The PDK used here is ASAP7 with modified .lib files: the timing, capacitance and power values were changed, while the .lef, .gds and wire RC files are unchanged. All results below are for the modified .lib, and differ from what the original PDK gives.

File: config.mk
export PLATFORM = asap7
export DESIGN_NAME = dioda2_flat
export DESIGN_NICKNAME = d
export VERILOG_FILES = /design/src/rtl/dioda2_if.sv /design/src/rtl/dioda2.sv /design/src/flat_wrapper.sv
export SDC_FILE = /design/constraint.sdc
export NUM_CORES = 1
export LEC_CHECK = 0
export ABC_AREA = 0
export BUFFER_PORTS_ARGS = -buffer_cell BUFx2_ASAP7_75t_R
export CORE_MARGIN = 1
export CORE_UTILIZATION = 45
export CORNER = TC
export CTS_CLUSTER_SIZE = 28
export DETAILED_ROUTE_END_ITERATION = 10
export HOLD_SLACK_MARGIN = 12.0
export PLACE_DENSITY = 0.73
export SYNTH_ARGS = -nofsm -noshare
export SYNTH_HDL_FRONTEND = slang
export SYNTH_SLANG_ARGS = --single-unit
export TC_NLDM_LIB_FILES = /design/modified/asap7sc7p5t_AO_RVT_TT_nldm_211120.lib /design/modified/asap7sc7p5t_INVBUF_RVT_TT_nldm_220122.lib /design/modified/asap7sc7p5t_OA_RVT_TT_nldm_211120.lib /design/modified/asap7sc7p5t_SIMPLE_RVT_TT_nldm_211120.lib /design/modified/asap7sc7p5t_SEQ_RVT_TT_nldm_220123.lib
export TNS_END_PERCENT = 100
File: constraint.sdc
# times in ps, capacitances in fF
create_clock -name iCLK -period 680 [get_ports iCLK]
set_clock_uncertainty 15 [all_clocks]
set_input_delay 102 -clock iCLK [delete_from_list [all_inputs] [get_ports iCLK]]
set_output_delay 102 -clock iCLK [all_outputs]
set_load 5 [all_outputs]
File: src/rtl/dioda2_if.sv
// dioda2_if: LED bank drive bundle between the pattern generator and its consumer
interface dioda2_if;
    logic [7:0] oLED;
    modport master (output oLED);
    modport slave (input oLED);
endinterface

File: src/rtl/dioda2.sv
// dioda2: prescaled 8-LED light show cycling bounce, fill, drain and blink phases
module dioda2 #(
    parameter int unsigned DIV = 12_500_000
) (
    input logic iCLK,
    input logic iRST,
    dioda2_if.master led
);
    localparam int CW = DIV > 1 ? $clog2(DIV) : 1;
    typedef enum logic [1:0] {BOUNCE, FILL, DRAIN, BLINK} state_e;
    state_e state_q, state_d;
    logic [CW-1:0] cnt_q, cnt_d;
    logic [3:0] idx_q, idx_d;
    logic [7:0] led_q, led_d;
    logic tick;
    always_comb begin
        tick = cnt_q == CW'(DIV - 1);
        cnt_d = tick ? '0 : cnt_q + 1'b1;
        state_d = state_q;
        idx_d = idx_q;
        led_d = led_q;
        if (tick) begin
            case (state_q)
                BOUNCE: begin
                    state_d = idx_q == 4'd13 ? FILL : BOUNCE;
                    idx_d = idx_q == 4'd13 ? 4'd0 : idx_q + 4'd1;
                    led_d = idx_q == 4'd13 ? 8'h01 : idx_q < 4'd7 ? led_q << 1 : led_q >> 1;
                end
                FILL: begin
                    state_d = led_q == 8'hFF ? DRAIN : FILL;
                    led_d = led_q == 8'hFF ? 8'h7F : (led_q << 1) | 8'h01;
                end
                DRAIN: begin
                    state_d = led_q == 8'h00 ? BLINK : DRAIN;
                    idx_d = 4'd0;
                    led_d = led_q == 8'h00 ? 8'hAA : led_q >> 1;
                end
                BLINK: begin
                    state_d = idx_q == 4'd7 ? BOUNCE : BLINK;
                    idx_d = idx_q == 4'd7 ? 4'd0 : idx_q + 4'd1;
                    led_d = idx_q == 4'd7 ? 8'h01 : ~led_q;
                end
                default: begin
                    state_d = BOUNCE;
                    idx_d = 4'd0;
                    led_d = 8'h01;
                end
            endcase
        end
    end
    always_ff @(posedge iCLK) begin
        if (iRST) begin
            state_q <= BOUNCE;
            cnt_q <= '0;
            idx_q <= '0;
            led_q <= 8'h01;
        end else begin
            state_q <= state_d;
            cnt_q <= cnt_d;
            idx_q <= idx_d;
            led_q <= led_d;
        end
    end
    assign led.oLED = led_q;
endmodule

File: src/flat_wrapper.sv
// flat-port wrapper written by rule: the top's interface ports become plain ports
module dioda2_flat 
#(
    parameter int unsigned DIV = 12_500_000
)
  (iCLK, iRST, led_oLED);
  dioda2_if led_i ();
  input logic iCLK;
  input logic iRST;
  output wire logic [$bits(led_i.oLED)-1:0] led_oLED;
  assign led_oLED = led_i.oLED;
  dioda2 #(.DIV(DIV)) u_core (.iCLK(iCLK), .iRST(iRST), .led(led_i));
endmodule
File: asap7_excerpts/config.mk
# Some lines of asap7/config.mk
# The design's config.mk overrides what is set with ?=.
export DONT_USE_CELLS          = *x1p*_ASAP7* *xp*_ASAP7*
export DONT_USE_CELLS          += SDF* ICG*
export PLACE_DENSITY ?= 0.60
export MIN_ROUTING_LAYER       ?= M2
export MIN_CLK_ROUTING_LAYER   ?= M4
export MAX_ROUTING_LAYER       ?= M7
File: asap7_excerpts/tech.lef
# Some lines of asap7/lef/asap7_tech_1x_201209.lef
LAYER M2
  TYPE ROUTING ;
  DIRECTION HORIZONTAL ;
  WIDTH 0.018 ;
  PITCH 0.045 0.036 ;
END M2
LAYER M3
  TYPE ROUTING ;
  DIRECTION VERTICAL ;
  PITCH 0.036 ;
  WIDTH 0.018 ;
END M3
LAYER M4
  TYPE ROUTING ;
  DIRECTION HORIZONTAL ;
  PITCH 0.048 ;
  WIDTH 0.024 ;
END M4
LAYER M5
  TYPE ROUTING ;
  DIRECTION VERTICAL ;
  PITCH 0.048 ;
  WIDTH 0.024 ;
END M5
LAYER M6
  TYPE ROUTING ;
  DIRECTION HORIZONTAL ;
  PITCH 0.064 ;
  WIDTH 0.032 ;
END M6
LAYER M7
  TYPE ROUTING ;
  DIRECTION VERTICAL ;
  PITCH 0.064 ;
  WIDTH 0.032 ;
  TYPE ROUTING ;
  DIRECTION VERTICAL ;
END M7
# Some lines of asap7/lef/asap7sc7p5t_28_R_1x_220121a.lef
SITE asap7sc7p5t
  CLASS CORE ;
  SIZE 0.054 BY 0.270 ;
END asap7sc7p5t
File: asap7_excerpts/setRC.tcl
# Some lines of asap7/setRC.tcl
# Resistance in kohm and capacitance in fF, per um of wire. Final timing uses extracted values instead.
set_layer_rc -layer M2 -resistance 4.62311E-02 -capacitance 1.84542E-01
set_layer_rc -layer M3 -resistance 3.63251E-02 -capacitance 1.53955E-01
set_layer_rc -layer M4 -resistance 2.03083E-02 -capacitance 1.89434E-01
set_layer_rc -layer M5 -resistance 1.93005E-02 -capacitance 1.71593E-01
set_layer_rc -layer M6 -resistance 1.18619E-02 -capacitance 1.76146E-01
set_layer_rc -layer M7 -resistance 1.25311E-02 -capacitance 1.47030E-01
set_wire_rc -signal -resistance 3.23151E-02 -capacitance 1.73323E-01
set_wire_rc -clock -resistance 5.13971E-02 -capacitance 1.44549E-01
File: asap7_excerpts/modified/cells.lib
/* modified .lib: these are not the original PDK's values */
/* Excerpt of the modified library that the flow read. Cells: for some kinds of gate, the type with
   the most total area after synthesis (run 1). Some cells of the worst setup path after synthesis
   (run 1) are included. Delay tables are given for some arcs of that path, cut to the rows and
   columns near its slews and loads. Where several tables fit an arc's edges, the slowest sets its
   delay; tables that set no delay on this path are left out. Further tables are examples, with
   their first few index points only. Units and nominal conditions, the same in each file, are given
   once. Other cells, attributes and tables are omitted. */
/* /design/modified/asap7sc7p5t_AO_RVT_TT_nldm_211120.lib (modified) */
library (asap7sc7p5t_AO_RVT_TT_nldm_211120) {
  delay_model : table_lookup;
  capacitive_load_unit (1,ff);
  leakage_power_unit : "1pW";
  time_unit : "1ps";
  voltage_unit : "1V";
  input_threshold_pct_fall : 50;
  input_threshold_pct_rise : 50;
  nom_voltage : 0.7;
  output_threshold_pct_fall : 50;
  output_threshold_pct_rise : 50;
  slew_lower_threshold_pct_fall : 10;
  slew_lower_threshold_pct_rise : 10;
  slew_upper_threshold_pct_fall : 90;
  slew_upper_threshold_pct_rise : 90;
  lu_table_template (delay_template_7x7_x1) {
    variable_1 : input_net_transition;
    variable_2 : total_output_net_capacitance;
  }
  cell (AOI211x1_ASAP7_75t_R) {
    area : 0.17496;
    leakage_power () {
      value : 36.8462;
    }
    pin (Y) {
      direction : output;
      function : "(!A1 * !B * !C) + (!A2 * !B * !C)";
      max_capacitance : 46.08;
      timing () {
        related_pin : "A1";
        timing_sense : negative_unate;
        timing_type : combinational;
        cell_rise (delay_template_7x7_x1) {
          index_1 ("5, 10");
          index_2 ("0.72, 1.44, 2.88");
          values ( \
            "20.1934, 26.5717, 39.2576", \
            "22.1739, 28.5695, 41.278" \
          );
        }
      }
    }
    pin (A1) {
      direction : input;
      capacitance : 0.870633;
      rise_capacitance : 0.862163;
      fall_capacitance : 0.870633;
    }
    pin (A2) {
      direction : input;
      capacitance : 0.959361;
      rise_capacitance : 0.94263;
      fall_capacitance : 0.959361;
    }
    pin (B) {
      direction : input;
      capacitance : 0.933512;
      rise_capacitance : 0.918981;
      fall_capacitance : 0.933512;
    }
    pin (C) {
      direction : input;
      capacitance : 1.02204;
      rise_capacitance : 1.02204;
      fall_capacitance : 1.02132;
    }
  }
}
/* /design/modified/asap7sc7p5t_INVBUF_RVT_TT_nldm_220122.lib (modified) */
library (asap7sc7p5t_INVBUF_RVT_TT_nldm_211120) {
  lu_table_template (delay_template_7x7_x1) {
    variable_1 : input_net_transition;
    variable_2 : total_output_net_capacitance;
  }
  cell (BUFx6f_ASAP7_75t_R) {
    area : 0.1458;
    leakage_power () {
      value : 229.192;
    }
    pin (Y) {
      direction : output;
      function : "A";
      max_capacitance : 184.32;
      timing () {
        related_pin : "A";
        timing_sense : positive_unate;
        timing_type : combinational;
        cell_fall (delay_template_7x7_x1) {
          index_1 ("10, 20, 40");
          index_2 ("2.88, 5.76, 11.52");
          values ( \
            "32.7187, 36.882, 43.8517", \
            "39.3317, 43.436, 50.4064", \
            "50.4563, 54.7643, 61.9768" \
          );
        }
      }
    }
    pin (A) {
      direction : input;
      capacitance : 1.35924;
      rise_capacitance : 1.35791;
      fall_capacitance : 1.35924;
    }
  }
  cell (INVx1_ASAP7_75t_R) {
    area : 0.04374;
    leakage_power () {
      value : 27.1142;
    }
    pin (Y) {
      direction : output;
      function : "!A";
      max_capacitance : 46.08;
      timing () {
        related_pin : "A";
        timing_sense : negative_unate;
        timing_type : combinational;
        cell_rise (delay_template_7x7_x1) {
          index_1 ("5, 10");
          index_2 ("0.72, 1.44");
          values ( \
            "14.2287, 20.273", \
            "17.9207, 23.9288" \
          );
        }
      }
    }
    pin (A) {
      direction : input;
      capacitance : 0.495942;
      rise_capacitance : 0.495942;
      fall_capacitance : 0.495718;
    }
  }
}
/* /design/modified/asap7sc7p5t_OA_RVT_TT_nldm_211120.lib (modified) */
library (asap7sc7p5t_OA_RVT_TT_nldm_211120) {
  lu_table_template (delay_template_7x7_x1) {
    variable_1 : input_net_transition;
    variable_2 : total_output_net_capacitance;
  }
  power_lut_template (power_template_7x7_x1) {
    variable_1 : input_transition_time;
    variable_2 : total_output_net_capacitance;
  }
  cell (OAI21x1_ASAP7_75t_R) {
    area : 0.11664;
    leakage_power () {
      value : 91.0553;
    }
    pin (Y) {
      direction : output;
      function : "(!A1 * !A2) + (!B)";
      max_capacitance : 46.08;
      timing () {
        related_pin : "A1";
        timing_sense : negative_unate;
        timing_type : combinational;
        cell_rise (delay_template_7x7_x1) {
          index_1 ("5, 10, 20");
          index_2 ("0.72, 1.44, 2.88");
          values ( \
            "19.3201, 24.6492, 35.2256", \
            "22.1569, 27.5395, 38.1826", \
            "28.041, 33.703, 44.3831" \
          );
        }
      }
      internal_power () {
        related_pin : "B";
        when : "(!A1 * A2)";
        rise_power (power_template_7x7_x1) {
          index_1 ("5, 10");
          index_2 ("0.72, 1.44");
          values ( \
            "0.384218, 0.388345", \
            "0.373027, 0.3805" \
          );
        }
      }
    }
    pin (A1) {
      direction : input;
      capacitance : 1.09015;
      rise_capacitance : 1.09015;
      fall_capacitance : 1.07511;
    }
    pin (A2) {
      direction : input;
      capacitance : 0.933447;
      rise_capacitance : 0.933447;
      fall_capacitance : 0.933374;
    }
    pin (B) {
      direction : input;
      capacitance : 1.22568;
      rise_capacitance : 1.22358;
      fall_capacitance : 1.22568;
    }
  }
}
/* /design/modified/asap7sc7p5t_SIMPLE_RVT_TT_nldm_211120.lib (modified) */
library (asap7sc7p5t_SIMPLE_RVT_TT_nldm_211120) {
  lu_table_template (delay_template_7x7_x1) {
    variable_1 : input_net_transition;
    variable_2 : total_output_net_capacitance;
  }
  power_lut_template (power_template_7x7_x1) {
    variable_1 : input_transition_time;
    variable_2 : total_output_net_capacitance;
  }
  cell (AND2x4_ASAP7_75t_R) {
    area : 0.1458;
    pin (Y) {
      direction : output;
      function : "(A * B)";
      max_capacitance : 184.32;
      timing () {
        related_pin : "B";
        timing_sense : positive_unate;
        timing_type : combinational;
        cell_rise (delay_template_7x7_x1) {
          index_1 ("20, 40");
          index_2 ("2.88, 5.76, 11.52");
          values ( \
            "41.1437, 47.4288, 58.4823", \
            "49.7598, 56.2023, 67.433" \
          );
        }
      }
    }
    pin (A) {
      direction : input;
      capacitance : 0.971679;
      rise_capacitance : 0.971679;
      fall_capacitance : 0.950133;
    }
    pin (B) {
      direction : input;
      capacitance : 0.937096;
      rise_capacitance : 0.936177;
      fall_capacitance : 0.937096;
    }
  }
  cell (AND3x1_ASAP7_75t_R) {
    area : 0.08748;
    leakage_power () {
      value : 57.4332;
    }
    pin (Y) {
      direction : output;
      function : "(A * B * C)";
      max_capacitance : 46.08;
      internal_power () {
        related_pin : "C";
        rise_power (power_template_7x7_x1) {
          index_1 ("5, 10");
          index_2 ("0.72, 1.44");
          values ( \
            "0.137494, 0.143492", \
            "0.132973, 0.138696" \
          );
        }
      }
    }
    pin (A) {
      direction : input;
      capacitance : 0.560267;
      rise_capacitance : 0.559647;
      fall_capacitance : 0.560267;
    }
    pin (B) {
      direction : input;
      capacitance : 0.525364;
      rise_capacitance : 0.525364;
      fall_capacitance : 0.514046;
    }
    pin (C) {
      direction : input;
      capacitance : 0.524675;
      rise_capacitance : 0.524675;
      fall_capacitance : 0.512313;
    }
  }
  cell (NAND2x1_ASAP7_75t_R) {
    area : 0.08748;
    leakage_power () {
      value : 70.2513;
    }
    pin (Y) {
      direction : output;
      function : "(!A) + (!B)";
      max_capacitance : 46.08;
      timing () {
        related_pin : "A";
        timing_sense : negative_unate;
        timing_type : combinational;
        cell_rise (delay_template_7x7_x1) {
          index_1 ("5, 10, 20");
          index_2 ("0.72, 1.44");
          values ( \
            "14.2166, 18.2776", \
            "16.5667, 20.761", \
            "21.5785, 25.6937" \
          );
        }
      }
    }
    pin (A) {
      direction : input;
      capacitance : 0.821852;
      rise_capacitance : 0.821852;
      fall_capacitance : 0.791796;
    }
    pin (B) {
      direction : input;
      capacitance : 0.821975;
      rise_capacitance : 0.82074;
      fall_capacitance : 0.821975;
    }
  }
  cell (NOR2x1_ASAP7_75t_R) {
    area : 0.08748;
    leakage_power () {
      value : 57.444;
    }
    pin (Y) {
      direction : output;
      function : "(!A * !B)";
      max_capacitance : 46.08;
      timing () {
        related_pin : "A";
        timing_sense : negative_unate;
        timing_type : combinational;
        cell_rise (delay_template_7x7_x1) {
          index_1 ("5, 10, 20");
          index_2 ("0.72, 1.44, 2.88");
          values ( \
            "15.3836, 20.0341, 29.1955", \
            "17.8759, 22.563, 31.7721", \
            "21.8329, 27.0485, 36.307" \
          );
        }
      }
    }
    pin (A) {
      direction : input;
      capacitance : 0.901224;
      rise_capacitance : 0.867369;
      fall_capacitance : 0.901224;
    }
    pin (B) {
      direction : input;
      capacitance : 0.915462;
      rise_capacitance : 0.915462;
      fall_capacitance : 0.913239;
    }
  }
  cell (OR4x1_ASAP7_75t_R) {
    area : 0.10206;
    leakage_power () {
      value : 60.4023;
    }
    pin (Y) {
      direction : output;
      function : "(A) + (B) + (C) + (D)";
      max_capacitance : 46.08;
    }
    pin (A) {
      direction : input;
      capacitance : 0.506749;
      rise_capacitance : 0.506749;
      fall_capacitance : 0.503623;
    }
    pin (B) {
      direction : input;
      capacitance : 0.469077;
      rise_capacitance : 0.459913;
      fall_capacitance : 0.469077;
    }
    pin (C) {
      direction : input;
      capacitance : 0.46561;
      rise_capacitance : 0.456475;
      fall_capacitance : 0.46561;
    }
    pin (D) {
      direction : input;
      capacitance : 0.482147;
      rise_capacitance : 0.471573;
      fall_capacitance : 0.482147;
    }
  }
  cell (OR5x1_ASAP7_75t_R) {
    area : 0.11664;
    pin (Y) {
      direction : output;
      function : "(A) + (B) + (C) + (D) + (E)";
      max_capacitance : 46.08;
      timing () {
        related_pin : "A";
        timing_sense : positive_unate;
        timing_type : combinational;
        cell_fall (delay_template_7x7_x1) {
          index_1 ("40, 80, 160");
          index_2 ("0.72, 1.44, 2.88");
          values ( \
            "56.7813, 62.2915, 71.4086", \
            "68.1379, 73.9875, 83.2978", \
            "84.9219, 90.7741, 100.111" \
          );
        }
      }
    }
    pin (A) {
      direction : input;
      capacitance : 0.439162;
      rise_capacitance : 0.439162;
      fall_capacitance : 0.438002;
    }
    pin (B) {
      direction : input;
      capacitance : 0.399217;
      rise_capacitance : 0.389433;
      fall_capacitance : 0.399217;
    }
    pin (C) {
      direction : input;
      capacitance : 0.397805;
      rise_capacitance : 0.38774;
      fall_capacitance : 0.397805;
    }
    pin (D) {
      direction : input;
      capacitance : 0.398341;
      rise_capacitance : 0.388485;
      fall_capacitance : 0.398341;
    }
    pin (E) {
      direction : input;
      capacitance : 0.430052;
      rise_capacitance : 0.419483;
      fall_capacitance : 0.430052;
    }
  }
  cell (XOR2x2_ASAP7_75t_R) {
    area : 0.16038;
    leakage_power () {
      value : 189.043;
    }
    pin (Y) {
      direction : output;
      function : "(A * !B) + (!A * B)";
      max_capacitance : 92.16;
      timing () {
        related_pin : "B";
        timing_sense : negative_unate;
        timing_type : combinational;
        when : "A";
        cell_rise (delay_template_7x7_x1) {
          index_1 ("20, 40");
          index_2 ("1.44, 2.88, 5.76");
          values ( \
            "72.837, 80.1519, 92.7147", \
            "84.1783, 91.6202, 104.175" \
          );
        }
      }
    }
    pin (A) {
      direction : input;
      capacitance : 1.03134;
      rise_capacitance : 0.939845;
      fall_capacitance : 1.03134;
    }
    pin (B) {
      direction : input;
      capacitance : 1.08867;
      rise_capacitance : 1.08867;
      fall_capacitance : 1.08006;
    }
  }
}
/* /design/modified/asap7sc7p5t_SEQ_RVT_TT_nldm_220123.lib (modified) */
library (asap7sc7p5t_SEQ_RVT_TT_nldm_220123) {
  lu_table_template (delay_template_7x7) {
    variable_1 : input_net_transition;
    variable_2 : total_output_net_capacitance;
  }
  power_lut_template (passive_power_template_7x1) {
    variable_1 : input_transition_time;
  }
  cell (DFFHQNx1_ASAP7_75t_R) {
    area : 0.2916;
    leakage_power () {
      value : 124.058;
    }
    pin (QN) {
      direction : output;
      function : "IQN";
      max_capacitance : 46.08;
      timing () {
        related_pin : "CLK";
        timing_sense : non_unate;
        timing_type : rising_edge;
        cell_fall (delay_template_7x7) {
          index_1 ("5, 10");
          index_2 ("2.88, 5.76, 11.52");
          values ( \
            "116.121, 140.601, 181.246", \
            "119.546, 144.026, 184.661" \
          );
        }
      }
    }
    pin (CLK) {
      direction : input;
      capacitance : 0.465241;
      rise_capacitance : 0.464978;
      fall_capacitance : 0.465241;
      internal_power () {
        when : "(!D * !QN)";
        fall_power (passive_power_template_7x1) {
          index_1 ("5, 10");
          values ( \
            "0.849279, 0.844199" \
          );
        }
      }
    }
    pin (D) {
      direction : input;
      capacitance : 0.547646;
      rise_capacitance : 0.547646;
      fall_capacitance : 0.544592;
    }
    ff (IQN,IQNN) {
      clocked_on : "CLK";
      next_state : "!D";
    }
  }
}
# results with the modified .lib
# Use of the excerpt's cells after synthesis (run 1)
# synth_cells_by_type
cell_type	count	total_area_um2
DFFHQNx1	38	11.081
AND3x1	20	1.750
OAI21x1	12	1.400
OR4x1	12	1.225
NAND2x1	11	0.962
AOI211x1	5	0.875
INVx1	20	0.875
XOR2x2	5	0.802
BUFx6f	4	0.583
OR5x1	4	0.467
AND2x4	3	0.437
NOR2x1	4	0.350
types not in the excerpt (21)	96	10.075
total	234	30.880

# Worst setup path after synthesis (run 1), arc by arc
# OpenSTA, ideal clock, no wires.
# synth_path_start
path_type	register to register
launch_clk_at_ps	0.0
# synth_path_arcs
cell_type	pins	edge_in_out	input_transition_ps	load_fF	arc_delay_ps
DFFHQNx1	CLK -> QN	rise -> fall	0.0	3.61	118.9
OR5x1	A -> Y	fall -> fall	77.9	1.36	72.7
BUFx6f	A -> Y	fall -> fall	27.8	6.21	48.4
OR5x1	C -> Y	fall -> fall	22.7	1.36	63.9
BUFx6f	A -> Y	fall -> fall	28.0	4.60	46.3
OR4x1	C -> Y	fall -> fall	19.3	2.53	60.4
XOR2x2	B -> Y	fall -> rise	34.8	0.94	78.6
AND2x4	B -> Y	rise -> rise	24.4	0.55	37.9
# synth_capture
arrival_ps	527.2
required_time_ps	624.8
slack_ps	97.6

# results with the modified .lib
==> metrics.md, run 1 <==
| Metric | Value |
|---|---|
| DP HPWL | 355 um |
| Final period util | 89.9% |
| Slew @ Worst Pin | ~200 ps |
| M3 routed WL | 243 um |
| Post-CTS Setup Repair Bufs | 0 |
| Routed length on M2 | 228 um |
| Outcome | finished, final reports clean |
| Max H-tree Level | 2 |
| Max-cap violation count | 0 |
| # IOs | 10 |
| Global-route wire length before repair | roughly 840 um |
| Seq/Total Area, Yosys | 35.9% |
| Via-to-Cell Ratio | 7.02 |
| Avg WL per Cell | 1.66 um |
| Port Buffer Count | 9 |
| Area of the multi-input gates | between 15 and 20 um2 |
| Final setup vio count | 0 |
| Vias | approximately 2100 |
| Fill count | 351 |
| Final wirelength | roughly 510 um |
| LEAKAGE | 18.5 nW |
| Ant. Diodes | 0 |
| Total track usage | under 10% |
| Min-delay worst type | in2reg |
| DIE AREA | 106 um2 |
| Fin. Hold Viols | 0 |
| Largest net degree at the start of global routing | 19 |
| Final net count | 245 |
| Final-report max-slew violation count | 0 |
| Share of cells above drive strength 1 | 29.9% |
| Critical path arrival | 704 ps |
| Row count | 30 |
| Netlist cell types | 33 |
| Worst path cell trace | AND4x1 > AND3x1 > AND4x2 > NOR2x2 > OA211x2 |
| Most used DFF post-synth | DFFHQNx1 |
| RSZ-0062 raised after global routing | false |
| Async set-reset flop share out of synthesis | 0% |
| Die span in x | 10.3 um |
| Critical path class | reg2reg |
| Tmin final | 611 ps |
| Number of DRC markers in iteration 0 | 80 |
| Top cells by count, synth | DFFHQNx1 (38), AND3x1 (20), INVx1 (20) |
| Synthesized netlist cell count | 234 |
| Routed Antenna Nets | 0 |
| Chip Height | 10.3 um |
| Clock Tree Buf Depth | 2 |
| Largest stage delay on the critical path | 159 ps |
| CTS hold repair buffers | 1 |
| FF+latch count, synth | 38 |
| Top-count cell post-synth | DFFHQNx1 |
| Reg area | 11.1 um2 |
| Mean post-synth cell area | 0.132 um2 |
| # resized after CTS | 0 |
| Slew margin rel. | 37.2% |
| Worst Setup End Kind | flip-flop |
| CTS root buffer | BUFx2 |
| Worst vdd ir | 1.15 mV |
| Area growth syn-to-layout | 7.23% |
| Worst path slowest cell | DFFHQNx1 |
| Post-route setup TNS | 0 ps |
| Initial core utilization | 46.4% |
| Vias in the first global route | 1886 |
| Clock transition at path regs | 72 ps |
| Buf/Inv on CP | 0 |
| Final Wtd Congestion | ~0.55 |
| Fraction of power consumed by sequential logic | 73.8% |
| First drt pass iteration count | 3 |
| Synth area leader | DFFHQNx1 |
| Top post-synthesis cells by area | DFFHQNx1 (36%), AND3x1 (5.7%), OAI21x1 (4.5%) |
| Fmax | 1640 MHz |
| GR Overflow Total | 0 |
| CP Launch Type | flip-flop |
| Drt drc | 0 |
| P_sw | around 0.000025 W |
| Syn nets | 236 |
| Clock sinks | 38 |
| Combinational power share | under 10% |
| Ys Warns | 1 |
| PwrDens | 4030 nW/um2 |
| Worst skew pair latency | 110 ps |
| Routed M4 length | 27 um |
| Area after DPL | 32.4 um2 |
| Worst path top cell family by delay | simple AND/OR/NAND/NOR gates |
| Critical Path RT | between 700 and 800 ps |
| Clock share of power | 24.2% |
| Synthesized cell area | 30.9 um2 |
| Critical-path maximum fanout | 18 |
| CTS Buf Count | 5 |
| Post-synth top area share | 35.9% |
| Core footprint | 66.5 um2 |
| Pint | ~0.00011 W |
| TritonCTS clock tree | done |
| Fin area | 33.1 um2 |
| Sw frac | roughly a fifth |
-- metrics by stage --
stage / total power, W / cells / hold slack [ps] / worst slack, ps / utilization (%)
finish: 0.000134 / 304 / 45.5 / 68.9 / 49.8
global route: 0.000137 / 304 / 43.8 / 51.9 / 49.8
CTS: 0.000134 / 304 / 42.7 / 71.4 / 49.8
detailed placement: 0.000105 / 295 / 111 / 90.1 / 48.8
global placement: 0.000105 / 295 / 110 / 98.3 / 48.8
floorplan: 0.000105 / 234 / 105 / 97.6 / -
-- flip-flops by register name, indices dropped and copies added (netlist names) --
name	count
u_core.state_q	2
u_core.led.oLED	8
u_core.idx_q	4
u_core.cnt_q	24
-- cell type report --
| type | count | share of cell area, % |
|---|---|---|
| clock buffers | 5 | 1.10 |
| flip-flops and latches | 38 | 33.5 |
| inverters | 20 | 2.64 |
| repair buffers | 13 | 2.99 |
| well taps | 60 | 5.28 |
| multi-input cells | 165 | 53.8 |
| clock inverters | 3 | 0.705 |
-- placed cells by master (no fill, tap or decap), types with 2 or more instances in the layout --
| cell type | count |
|---|---|
| NOR2x1 | 4 |
| AOI21x1 | 7 |
| OR3x1 | 12 |
| DFFHQNx1 | 38 |
| OR2x2 | 12 |
| AND3x1 | 20 |
| AOI211x1 | 5 |
| AO21x1 | 9 |
| AND2x2 | 4 |
| OA211x2 | 11 |
| INVx4 | 2 |
| NAND2x1 | 11 |
| BUFx3 | 3 |
| XOR2x2 | 5 |
| OR4x1 | 12 |
| OR5x1 | 4 |
| AND2x4 | 3 |
| AND4x1 | 7 |
| AOI22x1 | 3 |
| INVx1 | 20 |
| OAI21x1 | 12 |
| BUFx2 | 15 |
| AO221x1 | 4 |
| OA21x2 | 11 |
-- layer usage --
| metal | GRT usage [%] | vias to the layer above | share of wire, % |
|---|---|---|---|
| M1 | - | 868 | - |
| M2 | 14.8 | 1180 | 45 |
| M3 | 11.1 | 80 | 48 |
| M4 | 1.57 | 7 | 5.3 |
| M5 | 1.25 | 0 | 1.2 |
| M6 | 0 | 0 | 0 |
| M7 | 0 | - | 0 |
-- worst min-delay path, stage by stage --
cell and delay, ps:
BUFx2 24, BUFx2 66, AOI21x1 26
-- cells by family (layout without fill, tap and decap cells) --
family                 after synthesis  in the layout  share of synthesized area, %
XOR/XNOR                             6              6                          3.12
buffers and inverters               31             41                          6.42
AO/OA/AOI/OAI                       62             62                          23.7
AND/OR/NAND/NOR                     97             97                          30.9
flip-flops                          38             38                          35.9
-- worst paths after layout --
path	startpoint	endpoint	slack (ps)	cells after the start
worst max-delay path	u_core.cnt_q[5]	u_core.cnt_q[22]	69	5
worst min-delay path	iRST	u_core.idx_q[2]	46	3
worst max register to register	u_core.cnt_q[5]	u_core.cnt_q[22]	69	5
worst min register to register	u_core.cnt_q[4]	u_core.cnt_q[4]	109	2
-- power groups by stage --
| stage | Combinational, W | Sequential, W | Clock (W) |
|---|---|---|---|
| after detailed placement | 0.00000269 | 0.000103 | 0 |
| after CTS | 0.00000277 | 0.0000985 | 0.0000329 |
| final | 0.00000275 | 0.0000985 | 0.0000323 |
| after global placement | 0.00000268 | 0.000103 | 0 |
| after global routing | 0.00000290 | 0.0000986 | 0.0000351 |
| after floorplan | 0.00000268 | 0.000103 | 0 |
Power figures use the tool's default switching activity.
==> inputs of run 2 (changes only) <==
--- a/config.mk
+++ b/config.mk
@@ -7,13 +7,15 @@
 export LEC_CHECK = 0
 export ABC_AREA = 0
 export BUFFER_PORTS_ARGS = -buffer_cell BUFx2_ASAP7_75t_R
+export CELL_PAD_IN_SITES_DETAIL_PLACEMENT = 1
+export CELL_PAD_IN_SITES_GLOBAL_PLACEMENT = 1
 export CORE_MARGIN = 1
-export CORE_UTILIZATION = 45
+export CORE_UTILIZATION = 44
 export CORNER = TC
 export CTS_CLUSTER_SIZE = 28
 export DETAILED_ROUTE_END_ITERATION = 10
 export HOLD_SLACK_MARGIN = 12.0
-export PLACE_DENSITY = 0.73
+export PLACE_DENSITY = 0.87
 export SYNTH_ARGS = -nofsm -noshare
 export SYNTH_HDL_FRONTEND = slang
 export SYNTH_SLANG_ARGS = --single-unit
==> constraint.sdc (replaced) <==
# times in ps, capacitances in fF
create_clock -name iCLK -period 550 [get_ports iCLK]
set_clock_uncertainty 15 [all_clocks]
set_input_delay 82.5 -clock iCLK [delete_from_list [all_inputs] [get_ports iCLK]]
set_output_delay 82.5 -clock iCLK [all_outputs]
set_load 5 [all_outputs]
# results with the modified .lib
==> metrics.md, run 2 (synthesized netlist as in run 1, its figures left out) <==
| Metric | Value |
|---|---|
| DIE AREA | 108 um2 (+1.8%) |
| Fin area | 36.0 um2 (+8.6%) |
| Vias | 2304 (+7.9%) |
| PwrDens | 4570 nW/um2 (+13%) |
| DP HPWL | 463 um (+31%) |
| Critical path class | reg2reg |
| CTS hold repair buffers | 0 (-1) |
| Max-cap violation count | 0 (unchanged) |
| Core footprint | 67.4 um2 (+1.3%) |
| Chip Height | 10.4 um (+0.91%) |
| Fmax | 1800 MHz (+9.8%) |
| CTS root buffer | BUFx2 |
| Post-Place Cells | 320 (+8.5%) |
| LEAKAGE | 22.1 nW (+19%) |
| Avg WL per Cell | 1.86 um (+12%) |
| Slew @ Worst Pin | 137 ps (-63.6 ps) |
| First drt pass iteration count | 2 (-1) |
| Final setup vio count | 2 (+2) |
| Worst path slowest cell | DFFHQNx1 |
| Clock transition at path regs | 68 ps (-4 ps) |
| Routed M4 length | 36 um (+33%) |
| Die span in x | 10.4 um (+0.91%) |
| Area after DPL | 34.7 um2 (+7.1%) |
| Drt drc | 0 (unchanged) |
| Total track usage | 7.28% (+1.4 points) |
| Initial core utilization | 45.8% (-0.60 points) |
| TritonCTS clock tree | done |
| Largest register FFs | 24 (unchanged) |
| Outcome | finished, violations left |
| R2R depth | 6 (+1) |
| Fin. Hold Viols | 0 (unchanged) |
| RR Startpoint | u_core.cnt_q[8] |
| Final wirelength | 623 um (+23%) |
| Final net count | 276 (+13%) |
| Min-delay worst type | in2reg |
| Final-report max-slew violation count | 0 (unchanged) |
| Most flop-heavy register | u_core.cnt_q |
| # IOs | 10 (unchanged) |
| GR Overflow Total | 0 (unchanged) |
| Largest stage delay on the critical path | 139 ps (-20 ps) |
| Post-Layout Cell Count | 335 (+10%) |
| Worst path cell trace | AND4x1 > AND3x1 > AND4x2 > BUFx6f > OA21x2 > OA21x2 |
| Row count | 30 (unchanged) |
| Failing checks | negative setup slack |
| Critical Path RT | 618 ps (-155 ps) |
| CP Launch Type | flip-flop |
| Worst Setup End Kind | flip-flop |
| Worst skew pair latency | 111 ps (about the same) |
| Worst hold start | iRST |
| CTS Buf Count | 5 (unchanged) |
| Critical Path Most Common Cell | OA21x2 |
| RSZ-0062 raised after global routing | true |
| Routed length on M2 | 249 um (+9.2%) |
| Reg2reg end | u_core.led.oLED[1] |
| M3 routed WL | 327 um (+35%) |
| Number of DRC markers in iteration 0 | 53 (-34%) |
| Slew margin rel. | 57.1% (+20 points) |
| Global-route wire length before repair | 1030 um (+23%) |
| Max H-tree Level | 2 (unchanged) |
| Largest net degree at the start of global routing | 14 (-5) |
| Critical-path maximum fanout | 6 (-12) |
| Ant. Diodes | 0 (unchanged) |
| Via-to-Cell Ratio | 6.88 (-2.1%) |
| Critical path arrival | 624 ps (-80 ps) |
| FF-to-FF setup slack | -6 ps (-75 ps) |
| Vias in the first global route | 2285 (+21%) |
| Worst Hold Endpoint | u_core.idx_q[0] |
| Clock sinks | 38 (unchanged) |
| Share of cells above drive strength 1 | 38.2% (+8.3 points) |
| Routed Antenna Nets | 0 (unchanged) |
| Most frequent cells in the layout | DFFHQNx1 (38), BUFx3 (31), INVx1 (21) |
| Setup WS post-layout | -6.38 ps (-75.2 ps) |
| Area growth syn-to-layout | 16.4% |
| Final Wtd Congestion | 0.584 (+5.5%) |
| Final period util | 101% (+11 points) |
| Commonest non-fill, non-tap cell in the layout | DFFHQNx1 |
| Port Buffer Count | 9 (unchanged) |
| Worst hold stages | 3 (unchanged) |
| Clock Tree Buf Depth | 2 (unchanged) |
| Worst vdd ir | 0.996 mV (-13%) |
| Tmin final | 556 ps (-54.8 ps) |
run 2: cell count changes in the layout (fill, tap and decap cells not counted), sizes merged:
cell / before / now
BUF: 18 / 49
run 2: worst max-delay path: cells and delay by family (launching register included):
family | cells | cell delay, ps
AOI/OAI and AO/OA | 2 | 91
buffers and inverters | 1 | 55
DFF | 1 | 139
and+or+nand+nor | 3 | 227
run 2: what timing repair did:
action	CTS	global route
setup buffers	3	3
pin swaps	4	6
gates resized for setup	3	1
gates cloned	1	0
setup endpoints to repair	9	10
run 2: area by class of cell:
type	instances	area (um2)
clock buffer	5	0.365
timing repair buffer	44	3.85
multi-input combinational	165	17.8
inverter	20	0.889
sequential	38	11.1
tap	60	1.75
fill	487	31.4
clock inverter	3	0.175
run 2: report_power, final:
group          switching, W  internal [W]   total [W]
sequential      0.000000280      0.000121    0.000121
clock             0.0000274     0.0000104   0.0000378
combinational    0.00000274    0.00000243  0.00000519
total             0.0000304      0.000134    0.000164
run 2: worst max path at each step:
stage	startpoint	endpoint	slack [ps]	depth (start not counted)
after floorplan	u_core.cnt_q[0]	u_core.cnt_q[17]	-32	7
after global placement	u_core.cnt_q[4]	u_core.cnt_q[17]	7	5
after detailed placement	u_core.cnt_q[4]	u_core.cnt_q[17]	-0.4	5
after CTS	u_core.cnt_q[8]	u_core.led.oLED[1]	-1	6
after global routing	u_core.cnt_q[8]	u_core.led.oLED[1]	-14	6
final	u_core.cnt_q[8]	u_core.led.oLED[1]	-6	6
run 2: per-stage QoR:
stage / TNS (ps) / power, W / hold WS [ps] / util, % / setup slack [ps]
floorplan: -89.4 / 0.000130 / 105 / - / -32.4
global placement: 0 / 0.000132 / 109 / 51.6 / 6.50
detailed placement: -0.424 / 0.000132 / 115 / 51.6 / -0.424
CTS: -1.11 / 0.000164 / 20.7 / 52.9 / -1.11
global route: -62.6 / 0.000168 / 17.2 / 53.4 / -14.2
finish: -10.1 / 0.000164 / 19.4 / 53.4 / -6.38
run 2: routing by layer:
| layer | up-vias | part of all wire [%] | global-route usage [%] |
|---|---|---|---|
| M7 | - | 0 | 0 |
| M6 | 0 | 0 | 0 |
| M5 | 0 | 1.4 | 1.62 |
| M4 | 11 | 5.8 | 2.01 |
| M3 | 97 | 52 | 15.5 |
| M2 | 1266 | 40 | 15.9 |
| M1 | 930 | - | - |
==> inputs of run 3 (changes only) <==
--- a/config.mk
+++ b/config.mk
@@ -9,7 +9,7 @@
 export BUFFER_PORTS_ARGS = -buffer_cell BUFx2_ASAP7_75t_R
 export CELL_PAD_IN_SITES_DETAIL_PLACEMENT = 1
 export CELL_PAD_IN_SITES_GLOBAL_PLACEMENT = 1
-export CORE_MARGIN = 1
+export CORE_MARGIN = 1.2
 export CORE_UTILIZATION = 44
 export CORNER = TC
 export CTS_CLUSTER_SIZE = 28
# results with the modified .lib
==> metrics.md, run 3 (synthesized netlist as in run 1, its figures left out) <==
| Metric | Value |
|---|---|
| Outcome | finished, final reports clean |
| Buf/Inv on CP | 2 (+1) |
| Worst Hold Endpoint | u_core.state_q[0] |
| Final setup vio count | 0 (-2) |
| Number of DRC markers in iteration 0 | 44 (-17%) |
| Most flop-heavy register | u_core.cnt_q |
| Global-route wire length before repair | 1020 um (-1.4%) |
| Routed length on M2 | 248 um (-0.40%) |
| M3 routed WL | 310 um (-5.2%) |
| Drt drc | 0 (unchanged) |
| Worst path top cell family by delay | flip-flops |
| Fin. Hold Viols | 0 (unchanged) |
| Worst skew pair latency | 109 ps (-2 ps) |
| Slew @ Worst Pin | 137 ps (+0.176 ps) |
| TritonCTS clock tree | done |
| Row count | 30 (unchanged) |
| Tmin final | 545 ps (-11.7 ps) |
| Reg area | 11.1 um2 (unchanged) |
| First drt pass iteration count | 4 (+2) |
| Routed Antenna Nets | 0 (unchanged) |
| Core footprint | 67.4 um2 (unchanged) |
| # IOs | 10 (unchanged) |
| Vias | 2328 (+1.0%) |
| Critical Path RT | 616 ps (-2 ps) |
| LEAKAGE | 22.2 nW (+0.15%) |
| DP HPWL | 455 um (-1.8%) |
| Slew margin rel. | 57.0% (about the same) |
| Clock Tree Buf Depth | 2 (unchanged) |
| Final-report max-slew violation count | 0 (unchanged) |
| Final wirelength | 610 um (-2.1%) |
| Initial core utilization | 45.8% (unchanged) |
| Clock sinks | 38 (unchanged) |
| Worst vdd ir | 0.953 mV (-4.3%) |
| Largest net degree at the start of global routing | 14 (unchanged) |
| Pre-CTS setup slack | 2.85 ps (+3.28 ps) |
| Largest stage delay on the critical path | 137 ps (-2 ps) |
| Final net count | 276 (unchanged) |
| Port Buffer Count | 9 (unchanged) |
| RR Startpoint | u_core.state_q[1] |
| Setup WS post-layout | 5.28 ps (+11.7 ps) |
| Max-cap violation count | 0 (unchanged) |
| Critical path arrival | 610 ps (-14 ps) |
| Total track usage | 6.73% (-0.55 points) |
| PwrDens | 4560 nW/um2 (-0.22%) |
| Critical path class | reg2reg |
| Most frequent cells in the layout | DFFHQNx1 (38), BUFx3 (31), AND3x1 (20) |
| Chip Height | 10.8 um (+3.9%) |
| Max H-tree Level | 2 (unchanged) |
| Die span in x | 10.8 um (+3.9%) |
| Ant. Diodes | 0 (unchanged) |
| Clock transition at path regs | 70 ps (+2 ps) |
| Largest register FFs | 24 (unchanged) |
| Reg2reg end | u_core.led.oLED[7] |
| Fmax | 1840 MHz (+2.1%) |
| Worst Setup End Kind | flip-flop |
| Via-to-Cell Ratio | 6.95 (+1.0%) |
| RSZ-0062 raised after global routing | true |
| Min-delay worst type | in2reg |
| Vias in the first global route | 2243 (-1.8%) |
| FF-to-FF setup slack | 5 ps (+12 ps) |
| Share of cells above drive strength 1 | 38.9% (+0.73 points) |
| Total Power | 0.000164 W (-0.18%) |
| CP Launch Type | flip-flop |
| Routed M4 length | 43 um (+19%) |
| Fill count | 481 (-1.2%) |
| CTS root buffer | BUFx2 |
| Worst hold stages | 3 (unchanged) |
| Worst hold start | iRST |
| R2R depth | 6 (unchanged) |
| GR Overflow Total | 0 (unchanged) |
| Final Wtd Congestion | 0.578 (-1.0%) |
| Avg WL per Cell | 1.82 um (-2.1%) |
| Worst path slowest cell | DFFHQNx1 |
| Critical-path maximum fanout | 13 (+7) |
| DIE AREA | 116 um2 (+7.9%) |
| Max layer used | M5 |
| Area of the multi-input gates | 17.8 um2 (unchanged) |
| Area growth syn-to-layout | 16.5% (about the same) |
| Commonest non-fill, non-tap cell in the layout | DFFHQNx1 |
| Worst path cell trace | BUFx6f > INVx1 > AND4x1 > AO21x1 > OR3x1 > OA211x2 |
| Final period util | 99.0% (-2.1 points) |
| CTS Buf Count | 5 (unchanged) |
run 3: cell count changes in the layout (fill, tap and decap cells not counted):
cell | previous run | this run
INVx1 | 21 | 19
INVx2 | 1 | 3
INVx3 | 0 | 1
INVx4 | 1 | 0
run 3: cell type report:
cell class	instances	area share (%)
multi-input combinational	165	49.6
clock inverter	3	0.486
timing repair buffer	44	10.7
tap	60	4.86
inverter	20	2.51
sequential	38	30.8
clock buffer	5	1.01
run 3: stage by stage:
stage / instances / area, um2 / setup TNS [ps] / hold WS, ps / utilization, %
2_1_floorplan: 234 / 30.9 / -89.4 / 105 / -
3_3_place_gp: 321 / 34.8 / 0 / 108 / 51.7
3_5_place_dp: 321 / 34.8 / 0 / 109 / 51.7
4_1_cts: 332 / 35.6 / 0 / 19.1 / 52.9
5_1_grt: 335 / 36.0 / -28.2 / 18.2 / 53.4
6_report: 335 / 36.0 / 0 / 19.4 / 53.4
run 3: routing by layer:
layer | up-vias | global-route usage, %
M1 | 930 | -
M6 | 0 | 0
M5 | 0 | 1.54
M3 | 115 | 14.4
M7 | - | 0
M2 | 1274 | 15.0
M4 | 9 | 1.42
run 3: worst register-to-register path: cells and delay by family (launching register included):
family                 cells  stage delay, ps
buffers and inverters      2             138
and+or+nand+nor            2             134
DFF                        1             137
AOI/OAI and AO/OA          2              93
run 3: worst max-delay path by stage:
stage | from | to | slack [ps] | cells past startpoint
final | u_core.state_q[1] | u_core.led.oLED[7] | 5 | 6
after global routing | u_core.cnt_q[5] | u_core.led.oLED[3] | -10 | 6
after CTS | u_core.cnt_q[7] | u_core.cnt_q[21] | 1 | 6
after detailed placement | u_core.cnt_q[8] | u_core.led.oLED[3] | 3 | 6
after global placement | u_core.cnt_q[8] | u_core.led.oLED[3] | 9 | 6
after floorplan | u_core.cnt_q[0] | u_core.cnt_q[17] | -32 | 7
run 3: report_power, final:
| part | switching [W] | leakage, nW | internal [W] |
|---|---|---|---|
| registers | 0.000000294 | 4.49 | 0.000121 |
| clock network | 0.0000270 | 0.272 | 0.0000105 |
| logic | 0.00000273 | 17.4 | 0.00000243 |
| total | 0.0000300 | 22.2 | 0.000134 |
run 3: repair_timing:
item,4_1_cts,5_1_grt
resized for setup,2,3
endpoints found under the hold margin,0,0
hold buffers,0,0
setup endpoints to repair,9,11
setup buffers,2,3
pin swaps,1,4
cloned,1,0
